**src/rtl/ram_arbiter.sv**
```systemverilog
// ram_arbiter: shares one 16x8 single-port-command RAM between requesters A and B.
// Round-robin between the two requesters, with an owner allowed up to MAX_BURST
// back-to-back grants while the other one waits. Granted commands are registered
// onto the RAM ports; the RAM's registered read data is routed back to the owner
// through a 2-stage read-tag pipeline, so read data reaches the requester three
// cycles after its grant.
// Optional grant statistics counters are enabled by defining RAM_ARB_STATS_EN.
module ram_arbiter #(
  parameter int ADDR_WIDTH = 4,
  parameter int DATA_WIDTH = 8,
  parameter int MAX_BURST  = 4
) (
  input  logic                  clk,
  input  logic                  rst,
  input  logic                  req_a,
  input  logic                  we_a,
  input  logic [ADDR_WIDTH-1:0] addr_a,
  input  logic [DATA_WIDTH-1:0] wdata_a,
  input  logic                  req_b,
  input  logic                  we_b,
  input  logic [ADDR_WIDTH-1:0] addr_b,
  input  logic [DATA_WIDTH-1:0] wdata_b,
  output logic                  gnt_a,
  output logic                  gnt_b,
  output logic                  rvalid_a,
  output logic [DATA_WIDTH-1:0] rdata_a,
  output logic                  rvalid_b,
  output logic [DATA_WIDTH-1:0] rdata_b,
  output logic                  ram_rst,
  output logic                  ram_wr_enb,
  output logic [ADDR_WIDTH-1:0] ram_wr_addr,
  output logic [DATA_WIDTH-1:0] ram_wr_data,
  output logic                  ram_rd_enb,
  output logic [ADDR_WIDTH-1:0] ram_rd_addr,
  input  logic [DATA_WIDTH-1:0] ram_rd_data
`ifdef RAM_ARB_STATS_EN
  ,
  input  logic                  stats_clr,
  output logic [15:0]           gcnt_a,
  output logic [15:0]           gcnt_b
`endif
);

  typedef enum logic [1:0] {
    IDLE  = 2'd0,
    OWN_A = 2'd1,
    OWN_B = 2'd2
  } state_t;

  localparam logic [3:0] MAX_CNT = 4'(MAX_BURST);

  state_t     state, state_nxt;
  logic [3:0] cnt, cnt_nxt;
  // 1 = B was served last, so A wins the next tie out of IDLE.
  logic       last_b, last_b_nxt;

  // Muxed view of the command being accepted this cycle.
  logic                  cmd_vld;
  logic                  cmd_we;
  logic                  cmd_own_b;
  logic [ADDR_WIDTH-1:0] cmd_addr;
  logic [DATA_WIDTH-1:0] cmd_wdata;

  // Read-tag pipeline: stage 1 lines up with the RAM read command,
  // stage 2 with the RAM's registered read data.
  logic tag1_vld, tag1_b;
  logic tag2_vld, tag2_b;

  assign ram_rst = ~rst;

  // Arbitration state register.
  always_ff @(posedge clk) begin
    // NOTE: sequential state uses non-blocking assignments so every flop samples
    // the pre-edge value of every other flop, independent of block ordering.
    if (!rst) begin
      state  <= IDLE;
      cnt    <= 4'd0;
      last_b <= 1'b1;
    end else begin
      state  <= state_nxt;
      cnt    <= cnt_nxt;
      last_b <= last_b_nxt;
    end
  end

  // Next-state and grant decode; grants are a pure function of state, cnt and the requests.
  always_comb begin
    // NOTE: every output of this block gets a default first so no path leaves a
    // signal unassigned, which would otherwise infer a latch.
    state_nxt  = state;
    cnt_nxt    = cnt;
    last_b_nxt = last_b;
    gnt_a      = 1'b0;
    gnt_b      = 1'b0;
    unique case (state)
      IDLE: begin
        if (req_a && (!req_b || last_b)) begin
          gnt_a     = 1'b1;
          state_nxt = OWN_A;
          cnt_nxt   = 4'd1;
        end else if (req_b) begin
          gnt_b     = 1'b1;
          state_nxt = OWN_B;
          cnt_nxt   = 4'd1;
        end
      end
      OWN_A: begin
        if (req_a && ((cnt < MAX_CNT) || !req_b)) begin
          gnt_a   = 1'b1;
          cnt_nxt = (cnt < MAX_CNT) ? cnt + 4'd1 : MAX_CNT;
        end else if (req_b) begin
          gnt_b      = 1'b1;
          state_nxt  = OWN_B;
          cnt_nxt    = 4'd1;
          last_b_nxt = 1'b0;
        end else begin
          state_nxt  = IDLE;
          cnt_nxt    = 4'd0;
          last_b_nxt = 1'b0;
        end
      end
      OWN_B: begin
        if (req_b && ((cnt < MAX_CNT) || !req_a)) begin
          gnt_b   = 1'b1;
          cnt_nxt = (cnt < MAX_CNT) ? cnt + 4'd1 : MAX_CNT;
        end else if (req_a) begin
          gnt_a      = 1'b1;
          state_nxt  = OWN_A;
          cnt_nxt    = 4'd1;
          last_b_nxt = 1'b1;
        end else begin
          state_nxt  = IDLE;
          cnt_nxt    = 4'd0;
          last_b_nxt = 1'b1;
        end
      end
      default: begin
        state_nxt = IDLE;
        cnt_nxt   = 4'd0;
      end
    endcase
    // Nothing is accepted while reset is asserted.
    if (!rst) begin
      gnt_a = 1'b0;
      gnt_b = 1'b0;
    end
  end

  // Select the accepted command's fields from the granted requester.
  always_comb begin
    cmd_vld   = gnt_a | gnt_b;
    cmd_own_b = gnt_b;
    cmd_we    = gnt_b ? we_b    : we_a;
    cmd_addr  = gnt_b ? addr_b  : addr_a;
    cmd_wdata = gnt_b ? wdata_b : wdata_a;
  end

  // Register the accepted command onto the RAM write or read port.
  always_ff @(posedge clk) begin
    if (!rst) begin
      ram_wr_enb  <= 1'b0;
      ram_wr_addr <= '0;
      ram_wr_data <= '0;
      ram_rd_enb  <= 1'b0;
      ram_rd_addr <= '0;
    end else begin
      ram_wr_enb <= cmd_vld & cmd_we;
      ram_rd_enb <= cmd_vld & ~cmd_we;
      if (cmd_vld && cmd_we) begin
        ram_wr_addr <= cmd_addr;
        ram_wr_data <= cmd_wdata;
      end
      if (cmd_vld && !cmd_we) begin
        ram_rd_addr <= cmd_addr;
      end
    end
  end

  // Track read ownership alongside the RAM latency; reset drops in-flight reads.
  always_ff @(posedge clk) begin
    if (!rst) begin
      tag1_vld <= 1'b0;
      tag1_b   <= 1'b0;
      tag2_vld <= 1'b0;
      tag2_b   <= 1'b0;
    end else begin
      tag1_vld <= cmd_vld & ~cmd_we;
      tag1_b   <= cmd_own_b;
      tag2_vld <= tag1_vld;
      tag2_b   <= tag1_b;
    end
  end

  // Route the RAM read data to its owner; data is forced to 0 when not valid.
  always_ff @(posedge clk) begin
    if (!rst) begin
      rvalid_a <= 1'b0;
      rdata_a  <= '0;
      rvalid_b <= 1'b0;
      rdata_b  <= '0;
    end else begin
      rvalid_a <= tag2_vld & ~tag2_b;
      rdata_a  <= (tag2_vld && !tag2_b) ? ram_rd_data : '0;
      rvalid_b <= tag2_vld & tag2_b;
      rdata_b  <= (tag2_vld && tag2_b) ? ram_rd_data : '0;
    end
  end

`ifdef RAM_ARB_STATS_EN
  // Saturating grant counters; stats_clr wins over a same-cycle increment.
  always_ff @(posedge clk) begin
    if (!rst || stats_clr) begin
      gcnt_a <= 16'd0;
      gcnt_b <= 16'd0;
    end else begin
      if (gnt_a && (gcnt_a != 16'hFFFF)) gcnt_a <= gcnt_a + 16'd1;
      if (gnt_b && (gcnt_b != 16'hFFFF)) gcnt_b <= gcnt_b + 16'd1;
    end
  end
`endif

endmodule
```
**config.mk**
```make
export PLATFORM = ihp-sg13g2
export DESIGN_NAME = ram_arbiter
export DESIGN_NICKNAME = d
export VERILOG_FILES = /design/src/rtl/ram_arbiter.sv
export SDC_FILE = /design/constraint.sdc
export NUM_CORES = 1
export LEC_CHECK = 0
export ABC_AREA = 0
export BUFFER_PORTS_ARGS = -buffer_cell sg13g2_buf_2
export CORE_UTILIZATION = 50
export DETAILED_ROUTE_END_ITERATION = 10
export PLACE_DENSITY = 0.81
export SYNTH_ARGS = -nofsm -noshare
export SYNTH_HDL_FRONTEND = slang
export SYNTH_SLANG_ARGS = --single-unit
```
**constraint.sdc**
```tcl
create_clock -name clk -period 1.53 [get_ports clk]
set_input_delay 0.153 -clock clk [delete_from_list [all_inputs] [get_ports clk]]
set_output_delay 0.153 -clock clk [all_outputs]
set_load 0.02 [all_outputs]
```
**ihp-sg13g2_excerpts/config.mk**
```make
# From ihp-sg13g2/config.mk (excerpt)
# A value set with ?= is a default, which the design's own settings replace.
export DONT_USE_CELLS += \
sg13g2_lgcp_1 \
sg13g2_sighold \
sg13g2_slgcp_1 \
sg13g2_dfrbp_2
export IO_PLACER_V ?= Metal2
export IO_PLACER_H ?= Metal3
export CORE_MARGIN ?= 17.5
export PLACE_DENSITY ?= 0.65
export MIN_ROUTING_LAYER    ?= Metal2
export MAX_ROUTING_LAYER    ?= Metal5
```
**ihp-sg13g2_excerpts/tech.lef**
```lef
# From ihp-sg13g2/lef/sg13g2_tech.lef (excerpt)
LAYER Metal2
  TYPE ROUTING ;
  DIRECTION VERTICAL ;
  PITCH 0.48 ;
  WIDTH 0.20 ;
END Metal2
LAYER Metal3
  TYPE ROUTING ;
  DIRECTION HORIZONTAL ;
  PITCH 0.42 ;
  WIDTH 0.20 ;
END Metal3
LAYER Metal4
  TYPE ROUTING ;
  DIRECTION VERTICAL ;
  PITCH 0.48 ;
  WIDTH 0.20 ;
END Metal4
LAYER Metal5
  TYPE ROUTING ;
  DIRECTION HORIZONTAL ;
  PITCH 0.42 ;
  WIDTH 0.20 ;
END Metal5
# From ihp-sg13g2/lef/sg13g2_stdcell.lef (excerpt)
SITE CoreSite
  CLASS CORE ;
  SIZE 0.48 BY 3.78 ;
END CoreSite
```
**ihp-sg13g2_excerpts/setRC.tcl**
```tcl
# From ihp-sg13g2/setRC.tcl (excerpt)
# Resistance in kohm and capacitance in pF, per um of wire. Final timing uses extracted values instead.
set_layer_rc -layer Metal2 -resistance 2.53519E-03 -capacitance 1.69121E-04
set_layer_rc -layer Metal3 -resistance 1.54329E-03 -capacitance 1.82832E-04
set_layer_rc -layer Metal4 -resistance 6.31424E-04 -capacitance 1.66454E-04
set_layer_rc -layer Metal5 -resistance 6.84051E-04 -capacitance 8.57431E-05
set_wire_rc -signal -resistance 2.07259E-03 -capacitance 1.73072E-04
set_wire_rc -clock -resistance 2.48603E-03 -capacitance 1.44812E-04
```
**ihp-sg13g2_excerpts/cells.lib**
```liberty
/* Excerpt of the cell library that the flow read, with its values unchanged. Cells: for some kinds
   of gate, the type with the most instances after synthesis (run 1). Some cells of the worst setup
   path after synthesis (run 1) are included. Some of that path's arcs have their delay table, with
   only the index points near the path's slews and loads. Everything else is left out. */
/* ihp-sg13g2/lib/sg13g2_stdcell_typ_1p20V_25C.lib */
library (sg13g2_stdcell_typ_1p20V_25C) {
  delay_model : table_lookup;
  capacitive_load_unit (1,pf);
  leakage_power_unit : "1pW";
  time_unit : "1ns";
  voltage_unit : "1V";
  input_threshold_pct_fall : 50;
  input_threshold_pct_rise : 50;
  nom_temperature : 25;
  nom_voltage : 1.2;
  output_threshold_pct_fall : 50;
  output_threshold_pct_rise : 50;
  slew_lower_threshold_pct_fall : 20;
  slew_lower_threshold_pct_rise : 20;
  slew_upper_threshold_pct_fall : 80;
  slew_upper_threshold_pct_rise : 80;
  operating_conditions (sg13g2_stdcell_typ_1p20V_25C) {
    process : 1;
    temperature : 25;
    voltage : 1.2;
  }
  lu_table_template (TIMING_DELAY_7x7ds1) {
    variable_1 : input_net_transition;
    variable_2 : total_output_net_capacitance;
  }
  cell (sg13g2_and2_1) {
    area : 9.072;
    cell_leakage_power : 137.61;
    pin (X) {
      direction : "output";
      function : "(A*B)";
      max_capacitance : 0.3;
    }
    pin (A) {
      direction : "input";
      capacitance : 0.00254256;
    }
    pin (B) {
      direction : "input";
      capacitance : 0.00253612;
    }
  }
  cell (sg13g2_and2_2) {
    area : 10.8864;
    pin (X) {
      direction : "output";
      function : "(A*B)";
      max_capacitance : 0.6;
      timing () {
        related_pin : "A";
        timing_sense : positive_unate;
        timing_type : combinational;
        cell_fall (TIMING_DELAY_7x7ds1) {
          index_1 ("0.174, 0.3294");
          index_2 ("0.001, 0.0468, 0.078");
          values ( \
            "0.134047, 0.201221, 0.236696", \
            "0.172151, 0.244054, 0.279942" \
          );
        }
      }
    }
    pin (A) {
      direction : "input";
      capacitance : 0.00253864;
    }
    pin (B) {
      direction : "input";
      capacitance : 0.00255322;
    }
  }
  cell (sg13g2_buf_8) {
    area : 23.5872;
    pin (X) {
      direction : "output";
      function : "A";
      max_capacitance : 2.4;
      timing () {
        related_pin : "A";
        timing_sense : positive_unate;
        timing_type : combinational;
        cell_fall (TIMING_DELAY_7x7ds1) {
          index_1 ("0.0186, 0.0966, 0.174");
          index_2 ("0.001, 0.1872");
          values ( \
            "0.0630408, 0.128584", \
            "0.100198, 0.166951", \
            "0.124937, 0.193854" \
          );
        }
      }
    }
    pin (A) {
      direction : "input";
      capacitance : 0.00856578;
    }
  }
  cell (sg13g2_dfrbpq_1) {
    area : 48.9888;
    cell_leakage_power : 510.516;
    pin (Q) {
      direction : "output";
      function : "IQ";
      max_capacitance : 0.3;
    }
    pin (CLK) {
      direction : "input";
      capacitance : 0.00276968;
    }
    pin (D) {
      direction : "input";
      capacitance : 0.00141962;
    }
    pin (RESET_B) {
      direction : "input";
      capacitance : 0.00508666;
    }
    ff (IQ,IQN) {
      clear : "RESET_B'";
      clocked_on : "CLK";
      next_state : "D";
    }
  }
  cell (sg13g2_inv_1) {
    area : 5.4432;
    cell_leakage_power : 63.0032;
    pin (Y) {
      direction : "output";
      function : "!(A)";
      max_capacitance : 0.3;
    }
    pin (A) {
      direction : "input";
      capacitance : 0.00286745;
    }
  }
  cell (sg13g2_nand4_1) {
    area : 10.8864;
    pin (Y) {
      direction : "output";
      function : "!(A*B*C*D)";
      max_capacitance : 0.3;
      timing () {
        related_pin : "D";
        timing_sense : negative_unate;
        timing_type : combinational;
        cell_fall (TIMING_DELAY_7x7ds1) {
          index_1 ("0.0186, 0.0966, 0.174");
          index_2 ("0.001, 0.0234");
          values ( \
            "0.0829563, 0.26089", \
            "0.108794, 0.289985", \
            "0.1265, 0.313436" \
          );
        }
      }
    }
    pin (A) {
      direction : "input";
      capacitance : 0.00287103;
    }
    pin (B) {
      direction : "input";
      capacitance : 0.00301034;
    }
    pin (C) {
      direction : "input";
      capacitance : 0.00302907;
    }
    pin (D) {
      direction : "input";
      capacitance : 0.00299934;
    }
  }
  cell (sg13g2_o21ai_1) {
    area : 9.072;
    cell_leakage_power : 126.64;
    pin (Y) {
      direction : "output";
      function : "!((A1+A2)*B1)";
      max_capacitance : 0.3;
      timing () {
        related_pin : "A2";
        timing_sense : negative_unate;
        timing_type : combinational;
        cell_rise (TIMING_DELAY_7x7ds1) {
          index_1 ("0.0186, 0.0966");
          index_2 ("0.001, 0.0234");
          values ( \
            "0.0584838, 0.216364", \
            "0.0878974, 0.251992" \
          );
        }
      }
    }
    pin (A1) {
      direction : "input";
      capacitance : 0.00337155;
    }
    pin (A2) {
      direction : "input";
      capacitance : 0.0033406;
    }
    pin (B1) {
      direction : "input";
      capacitance : 0.00320963;
    }
  }
}
```
-- The excerpt's cells in the synthesized netlist (run 1)
- instances and area (cell ; number ; area (um2)):
    dfrbpq_1 ; 45 ; 2204.5
    inv_1 ; 25 ; 136.1
    o21ai_1 ; 24 ; 217.7
    and2_1 ; 21 ; 190.5
    nand4_1 ; 4 ; 43.5
    buf_8 ; 3 ; 70.8
    and2_2 ; 1 ; 10.9
    types not in the excerpt (17) ; 82 ; 809.1
    total ; 205 ; 3683.2

-- Worst setup path after synthesis (run 1), arc by arc
OpenSTA, ideal clock, no wires.
- kind: register -> register
- clock arrival at the launching flip-flop: 0.0000 ns
- arcs (cell ; timing arc ; edges ; input slew (ns) ; load capacitance (pF) ; arc delay (ns)):
    dfrbpq_1 ; CLK -> Q ; rise -> rise ; 0.0000 ; 0.0113 ; 0.1773
    buf_8 ; A -> X ; rise -> rise ; 0.0567 ; 0.0325 ; 0.0867
    nor2b_2 ; A -> Y ; rise -> fall ; 0.0312 ; 0.0054 ; 0.0289
    o21ai_1 ; A2 -> Y ; fall -> rise ; 0.0258 ; 0.0139 ; 0.1525
    nand4_1 ; D -> Y ; rise -> fall ; 0.1713 ; 0.0150 ; 0.2427
    and2_2 ; A -> X ; fall -> fall ; 0.2041 ; 0.0173 ; 0.1656
    buf_8 ; A -> X ; fall -> fall ; 0.0474 ; 0.0294 ; 0.0868
    a221oi_1 ; A2 -> Y ; fall -> rise ; 0.0275 ; 0.0014 ; 0.1257
- arrival time: 1.0663 ns
- data required time: 1.3913 ns
- path slack: 0.3250 ns

==> results of run 1 <==
==> critical path, cell delays in order (launching register included) <==
cell	delay [ns]
dfrbpq_1	0.26
nor2_1	0.07
a22oi_1	0.15
nand4_1	0.17
buf_1	0.15
buf_1	0.16
o21ai_1	0.12
a221oi_1	0.06
==> cell families after synthesis <==
logic type,after synthesis,synth area share
AND/OR/NAND/NOR,71,0.175
flip-flops,45,0.599
buffers and inverters,39,0.0778
other,1,0.00197
AO/OA/AOI/OAI,49,0.146
==> sequential cells by signal, indices dropped and copies added (netlist names), 2 cells and up <==
register,flops
cnt,3
rdata_a,8
ram_rd_addr,4
state,2
ram_wr_data,8
ram_wr_addr,4
rdata_b,8
==> metrics by stage <==
stage / setup slack (ns) / instances / hold slack (ns) / power, mW / instance area (µm²)
3_3_place_gp: 0.252 / 332 / 0.251 / 1.94 / 4690
6_report: 0.255 / 344 / 0.0810 / 2.38 / 4840
3_5_place_dp: 0.201 / 332 / 0.259 / 1.94 / 4690
5_1_grt: 0.118 / 344 / 0.0539 / 2.47 / 4840
2_1_floorplan: 0.325 / 249 / 0.240 / 1.84 / 4000
4_1_cts: 0.256 / 344 / 0.0718 / 2.40 / 4840
==> metal layers <==
layer | GRT usage | share of wire | wire, µm
Metal5 | 0 | 0 | 0
Metal4 | 0 | 0.027 | 193
Metal3 | 0.107 | 0.43 | 3030
Metal2 | 0.179 | 0.55 | 3890
==> where the power goes <==
group | internal (mW) | total, mW | switching [mW]
Clock | 0.222 | 0.456 | 0.234
Sequential | 1.66 | 1.68 | 0.0199
Combinational | 0.0989 | 0.246 | 0.147
Total | 1.98 | 2.38 | 0.401
==> how the worst min path moves through the flow <==
| stage | slack (ns) | end | start | cells after the start |
|---|---|---|---|---|
| 5_1_grt | 0.05 | rdata_b[4] | ram_rd_data[4] | 2 |
| 3_5_place_dp | 0.26 | tag2_b | tag1_b | 1 |
| 6_report | 0.08 | rdata_b[4] | ram_rd_data[4] | 2 |
| 2_1_floorplan | 0.24 | rdata_a[0] | ram_rd_data[0] | 1 |
| 4_1_cts | 0.07 | rdata_a[7] | ram_rd_data[7] | 2 |
| 3_3_place_gp | 0.25 | tag2_b | tag1_b | 1 |
==> final cells by class <==
type / instances / area, µm²
clock inverter: 3 / 16.3
tie: 45 / 327
clock buffer: 9 / 131
timing repair buffer: 97 / 842
inverter: 25 / 136
sequential: 45 / 2200
multi-input combinational: 120 / 1180
fill: 355 / 2260
==> cells in the final DEF (no fill, tap or decap), drive strengths merged <==
cell type	synthesis	layout
a21o	1	1
a21oi	6	6
a221oi	16	16
a22oi	2	2
and2	22	22
and3	2	2
and4	3	3
buf	14	106
dfrbpq	45	45
inv	25	28
nand2	14	14
nand2b	3	3
nand3	4	4
nand4	4	4
nor2	10	10
nor2b	2	2
nor3	6	6
nor4	1	1
o21ai	24	24
tiehi	1	45
==> run metrics, run 1 <==
status completed; most frequent cells after synthesis dfrbpq_1 (45), inv_1 (25), o21ai_1 (24); sequential-to-total area share from yosys stat 0.599; CTS Buf Count 9; vias in the first global route about 1800; final wirelength roughly 7.1 mm; Syn Area/Cell between 15 and 20 µm²; HPWL after DPL approximately 5.8 mm; Starting Density 0.518; chip height 121 µm; clock-pin slew on the worst setup and hold paths 0.04 ns; RSZ-0062 raised after global routing no; CP Launch Point state[1]; aggregate global-route resource usage 0.0693; Post-synth top flop dfrbpq_1; n_diodes 0; crit end category flip-flop; Ys Warns 1; Antenna Nets Post-Route 0; DR vias roughly 1700; Peak VDD IR roughly 0.0045 V; FP Rows 22; tap cells 0; fmax 784 MHz; WL per Instance ~21 µm; I/O Pins 77; Synth Cell Area 3680 µm²; kind of critical path reg -> reg; max-fanout violation count 0; Yosys cell types 24; reg2reg start state[1]; Syn Inst Count slightly above 200; Core ar. between 7000 and 8000 µm²; post-route minimum period roughly 1.3 ns; H-tree depth 3; Reg2Reg Setup Slack ~0.26 ns; initial antenna violation count 0; synth-to-layout area growth 31.4%; count leader, synth dfrbpq_1; critical path required time about 1.6 ns; Final Hold Viols 0; CTS tree built; drt initial violations 121; Chip Width roughly 120 µm; CTS Hold Bufs 0; pwr dens approximately 490 nW/µm²; Via density about 5.0; nets@finish around 380; maximum capacitance violations 0; max_slew headroom 0.861; setup TNS 0 ns; post-cts sizing count 0; ranking of synthesized cells by area dfrbpq_1 (60%), a221oi_1 (6.3%), o21ai_1 (5.9%); first-pass GRT wire length about 11 mm; worst-margin pin slew around 0.35 ns; IO buf count 76; Hold Crit Class in -> reg; grt total ovfl 0; CTS root buf buf_4; RR Endpoint ram_wr_data[0]; Placer Congestion 0.518; Initial DRT Pass Iterations 4; Residual DRC 0; Die ar. around 15000 µm²; crit path to ram_wr_data[0]; maximum fanout along the worst path 8; Worst-Skew Late Latency between 0.2 and 0.25 ns; Final setup viols 0; Synth top area share 0.599; cell count of the worst reg-to-reg path 7; static leakage 167 nW; share of cells above drive strength 1 0.256; postcts setup bufs 0; Finished Core Util 0.681; Worst Path Arrival approximately 1.4 ns; clk_skew around 0.0036 ns; Bufs on Longest Clock Path 2; Worst Setup Start Kind flip-flop; largest net degree at the start of global routing 9; max-slew violations 0; area leader, netlist dfrbpq_1; #FFs+latches synth 45; Tcrit/Tclk final 0.833; clk sinks 45
Power figures use the tool's default switching activity.
==> run 2, diff against run 1 <==
ABC_AREA = 1   (was 0)
CORE_UTILIZATION = 51   (was 50)
clock period = 1.29 ns   (was 1.53 ns; I/O delays follow)
==> run 2 against run 1 <==
Compared with the run above: synthesized area increased by 5.6%; routed wire length increased by 1.0%; first-iteration DRC count decreased by 13%; clock power increased by 22%; register-to-register slack got worse by 0.23 ns; power increased by 27%; critical endpoint is now ram_wr_data[3]; largest cell class unchanged.
==> run metrics, run 2 <==
WL Metal2 4.33 mm; static leakage 151 nW; max_slew headroom 0.922; Starting Density 0.538; chip height 122 µm; H-tree depth 3; net switching power around 560 µW; fmax just under 800 MHz; Worst-Skew Late Latency around 0.22 ns; Die ar. 15000 µm²; clock-pin slew on the worst setup and hold paths approximately 0.05 ns; Reg power frac 0.666; status completed; most frequent cells after synthesis nand2_1 (57), dfrbpq_1 (45), inv_1 (43); Final setup viols 0; #FFs+latches synth 45; area leader, netlist dfrbpq_1; CTS tree built; maximum fanout along the worst path 8; DR vias around 1800; Syn Inst Count ~260; switching part of the total 0.185; Tcrit/Tclk final 0.981; Largest regs ram_wr_data x8, rdata_a x8, rdata_b x8; Antenna Nets Post-Route 0; I/O Pins 77; Bufs on Longest Clock Path 2; RSZ-0062 raised after global routing yes; share of cells above drive strength 1 0.270; drt initial violations approximately 110; grt total ovfl 0; Core ar. ~7200 µm²; Clock power frac 0.183; kind of critical path reg -> reg; pwr dens around 580 nW/µm²; fin area 5270 µm²; Final Hold Viols 0; Yosys cell types 18; clk sinks 45; Synth Cell Area 3890 µm²; P_int 2.47 mW; Residual DRC 0; placed inst area about 4900 µm²; aggregate global-route resource usage 0.0667; maximum capacitance violations 0; setup TNS 0 ns; n_diodes 0; HPWL after DPL roughly 5.8 mm; Worst Setup Slack, final approximately 0.024 ns; initial antenna violation count 0; CTS root buf buf_4; Initial DRT Pass Iterations 4; CTS Buf Count 9; Hold Crit Class in -> reg; FP Rows 22; top layer in use Metal4; Chip Width roughly 120 µm; largest net degree at the start of global routing 9; worst-margin pin slew a little under 0.2 ns; most common cell after layout, fill and taps aside buf_2; critical path required time 1.40 ns; max-slew violations 0; max-fanout violation count 0; Final Total Pwr roughly 3 mW; Post-synth top flop dfrbpq_1; first-pass GRT wire length 10.9 mm; final wirelength 7.19 mm; ranking of synthesized cells by area dfrbpq_1 (57%), nand2_1 (11%), nor2b_1 (6.3%); pre-CTS WS -0.00510 ns; IO buf count 76; sequential-to-total area share from yosys stat 0.567; Placer Congestion 0.544; Metal4 wire len around 120 µm; Ys Warns 1; vias in the first global route ~1800; CTS Hold Bufs 0; Peak VDD IR 0.00845 V; Syn Area/Cell between 10 and 15 µm²; tap cells 0; Metal3 Wirelength between 2 and 3 mm; Comb power frac 0.150; post-route minimum period around 1.3 ns; clk_skew approximately 0.0050 ns; Synth top area share 0.567; Worst Setup Start Kind flip-flop; most frequent cells in the layout buf_2 (77), nand2_1 (54), tiehi (45); synth-to-layout area growth 35.5%; crit end category flip-flop; Worst Path Arrival 1.38 ns; nets@finish around 450; fillers around 360; WL per Instance between 15 and 20 µm; count leader, synth nand2_1; Via density roughly 4.4
## run 2: cell types whose count changed after synthesis, moves of 6 or more
cell / previous run / this run
nor2b_1: 1 / 27
o21ai_1: 24 / 3
nand3_1: 4 / 19
nand2_1: 14 / 57
buf_1: 11 / 5
nand2b_1: 3 / 10
inv_1: 25 / 43
a21oi_1: 6 / 12
a221oi_1: 16 / 0
nor2_1: 10 / 24
and2_1: 21 / 0
## run 2: worst max-delay path, cell delays in order (launching register included)
cell      delay, ns
dfrbpq_2       0.21
inv_2          0.04
nand3_1        0.10
nor2b_2        0.09
nor2_2         0.05
nand2_2        0.04
nand2_2        0.08
buf_4          0.10
nand2b_1       0.05
nand2_2        0.09
nor2b_2        0.09
buf_8          0.10
nand2_1        0.05
nor2b_1        0.07
## run 2: timing repair
item / 4_1_cts / 5_1_grt
endpoints found under the setup margin: 12 / 18
gates resized for setup: 8 / 12
pin swaps: 1 / 2
setup buffers: 1 / 12
## run 2: final timing paths
check                 startpoint        endpoint  slack [ns]  depth (start not counted)
setup reg to reg        state[0]  ram_wr_data[3]        0.02                         13
hold reg to reg           tag1_b          tag2_b        0.26                          2
hold / removal    ram_rd_data[2]      rdata_b[2]        0.07                          3
setup / recovery        state[0]  ram_wr_data[3]        0.02                         13
## run 2: power by group through the flow
stage | clock network [mW] | registers [mW] | logic [mW]
2_1_floorplan | 0 | 2.07 | 0.236
3_3_place_gp | 0 | 2.04 | 0.400
3_5_place_dp | 0 | 2.04 | 0.409
4_1_cts | 0.574 | 2.02 | 0.420
5_1_grt | 0.620 | 2.03 | 0.504
6_report | 0.556 | 2.02 | 0.455
## run 2: metrics by stage
stage          utilization  hold slack [ns]  cells
2_1_floorplan            -            0.226    305
3_3_place_gp         0.681            0.246    386
3_5_place_dp         0.681            0.248    386
4_1_cts              0.706           0.0578    399
5_1_grt              0.729           0.0472    411
6_report             0.729           0.0652    411
## run 2: cell families (layout without fill, tap and decap cells)
group	count (synthesis)	in the layout	synth area share
simple gates	149	149	0.315
buf+inv	51	157	0.0812
flops	45	45	0.567
compound gates	15	15	0.0350
other cells	1	45	0.00187
## run 2: cell type report
cell class / count / area, µm² / area share
clock buffers: 9 / 131 / 0.0248
clock inverters: 3 / 16.3 / 0.00310
inverters: 44 / 245 / 0.0465
multi-input cells: 164 / 1380 / 0.262
flip-flops and latches: 45 / 2210 / 0.420
tie cells: 45 / 327 / 0.0620
repair buffers: 101 / 960 / 0.182
## run 2: per-layer routing
layer	track usage	up-vias
Metal2	0.184	721
Metal3	0.0936	29
Metal1	-	1072
Metal4	0	0
Metal5	0	-
==> run 3, diff against run 2 <==
PLACE_DENSITY = 0.83   (was 0.81)
==> run 3 against run 2 <==
Compared with the run above: the flow now finishes with violations (setup timing); flip-flop and latch count did not move; sequential share of layout area down 1.1 points; setup slack worse by 0.033 ns; critical path type unchanged; first-iteration DRC count decreased by 25%; combinational power up 8.8%; utilization rose by 2.0 points; critical endpoint is now ram_wr_data[2]; routed wire length grew 5.6%; non-clock buffer count increased by 5.
==> run metrics, run 3 (same netlist as run 2, synthesis figures left out) <==
status finished with violations; failing checks setup timing; initial antenna violation count 0; WL per Instance ~18 µm; CTS tree built; fin area 5410 µm²; I/O Pins 77; setup TNS -0.0523 ns; Residual DRC 0; static leakage between 100 and 150 nW; Metal3 Wirelength roughly 2.9 mm; HPWL after DPL ~6 mm; Final setup viols 8; max-fanout violation count 0; clk sinks 45; clock-pin slew on the worst setup and hold paths approximately 0.05 ns; cell breakdown of the critical path inv_2 > nand3_1 > nor2b_2 > nor2_2 > nand2_2 > nand2_2 > buf_2 > nand2b_1 > nand2_2 > nor2b_2 > buf_2 > nand2_1 > nor2b_1; Crit path top cell by count nand2_2; maximum capacitance violations 0; Hold Crit Class in -> reg; aggregate global-route resource usage 0.0694; Tcrit/Tclk final 1.01; synth-to-layout area growth 39.2%; Via density 4.56; grt total ovfl 0; Final Hold Viols 0; Starting Density 0.538; worst-margin pin slew 0.202 ns; share of cells above drive strength 1 0.303; Metal4 wire len approximately 250 µm; Die ar. 15000 µm²; RSZ-0062 raised after global routing yes; CTS Buf Count 9; vias in the first global route about 1800; IO buf count 76; fmax between 700 and 800 MHz; nets@finish ~450; Worst-Skew Late Latency 0.22 ns; Largest delay share family, worst path simple AND/OR/NAND/NOR gates; tap cells 0; n_diodes 0; placed inst area around 5000 µm²; Finished Core Util 0.749; Worst Path Arrival 1.41 ns; Worst Setup Start Kind flip-flop; fillers 330; Placer Congestion 0.546; clk_skew 0.00611 ns; Antenna Nets Post-Route 0; H-tree depth 3; WL Metal2 4.47 mm; drt initial violations 79; DR vias 1897; Bufs and invs on worst path 3; Slowest cell on crit path dfrbpq_2; Chip Width 122 µm; Worst Setup Slack, final -0.00908 ns; crit end category flip-flop; Peak VDD IR 0.00473 V; Largest regs ram_wr_data x8, rdata_a x8, rdata_b x8; Core ar. around 7200 µm²; chip height 122 µm; slowest stage delay, CP ~0.21 ns; critical path required time ~1.4 ns; FP Rows 22; post-route minimum period about 1.3 ns; max_slew headroom 0.919; first-pass GRT wire length 11.3 mm; kind of critical path reg -> reg; most common cell after layout, fill and taps aside buf_2; Bufs on Longest Clock Path 2; Initial DRT Pass Iterations 4; most frequent cells in the layout buf_2 (80), nand2_1 (45), tiehi (45); maximum fanout along the worst path 4; pwr dens approximately 570 nW/µm²; max-slew violations 0; largest net degree at the start of global routing 9; CTS root buf buf_4; final wirelength 7.60 mm
[run 3: cell types whose count changed in the layout (fill, tap and decap cells not counted), moves of 2 or more]
cell,change
buf_1,+2
nand2_2,+9
buf_4,-3
nand2_1,-9
buf_8,+2
buf_2,+3
[run 3: power by group]
group	total (mW)	switching (mW)	internal, mW
registers	2.02	0.0279	1.99
clock network	0.552	0.289	0.263
logic	0.495	0.259	0.236
total	3.07	0.576	2.49
[run 3: tightest hold or removal path, cell delays in order]
cell and delay, ns:
buf_2 0.06, inv_1 0.04, nor2_1 0.03
[run 3: routing by layer]
layer | up-vias | track usage | share of wire
Metal5 | - | 0 | 0
Metal4 | 0 | 0 | 0.033
Metal3 | 41 | 0.102 | 0.38
Metal2 | 772 | 0.185 | 0.59
Metal1 | 1084 | - | -
[run 3: path summary, 6_finish.rpt]
check,slack [ns],startpoint,cells after the start,to
setup / recovery,-0.009,state[0],13,ram_wr_data[2]
hold / removal,0.06,ram_rd_data[2],3,rdata_b[2]
setup reg to reg,-0.009,state[0],13,ram_wr_data[2]
hold reg to reg,0.26,tag2_b,1,rvalid_a
[run 3: what timing repair did]
| item | in CTS | in global routing |
|---|---|---|
| setup endpoints to repair | 2 | 19 |
| resized for setup | 7 | 34 |
| hold buffers | 0 | 0 |
| pin swaps | 1 | 3 |
| hold endpoints to repair | 0 | 0 |
| setup buffers | 3 | 10 |
[run 3: final cells by class]
type	instances	area [µm²]	share of cell area
tie	45	327	0.0604
clock buffer	9	131	0.0241
inverter	44	258	0.0476
timing repair buffer	106	1050	0.194
multi-input combinational	164	1420	0.262
clock inverter	3	16.3	0.00302
sequential	45	2210	0.408
[run 3: per-stage QoR]
step / hold slack [ns] / setup WS, ns / instances / total power [mW]
5_1_grt: 0.0468 / -0.115 / 416 / 3.20
6_report: 0.0634 / -0.00908 / 416 / 3.07
4_1_cts: 0.0524 / -0.0228 / 406 / 3.03
2_1_floorplan: 0.226 / 0.144 / 305 / 2.31
3_5_place_dp: 0.244 / -0.0132 / 391 / 2.46
3_3_place_gp: 0.245 / 0.0604 / 391 / 2.45
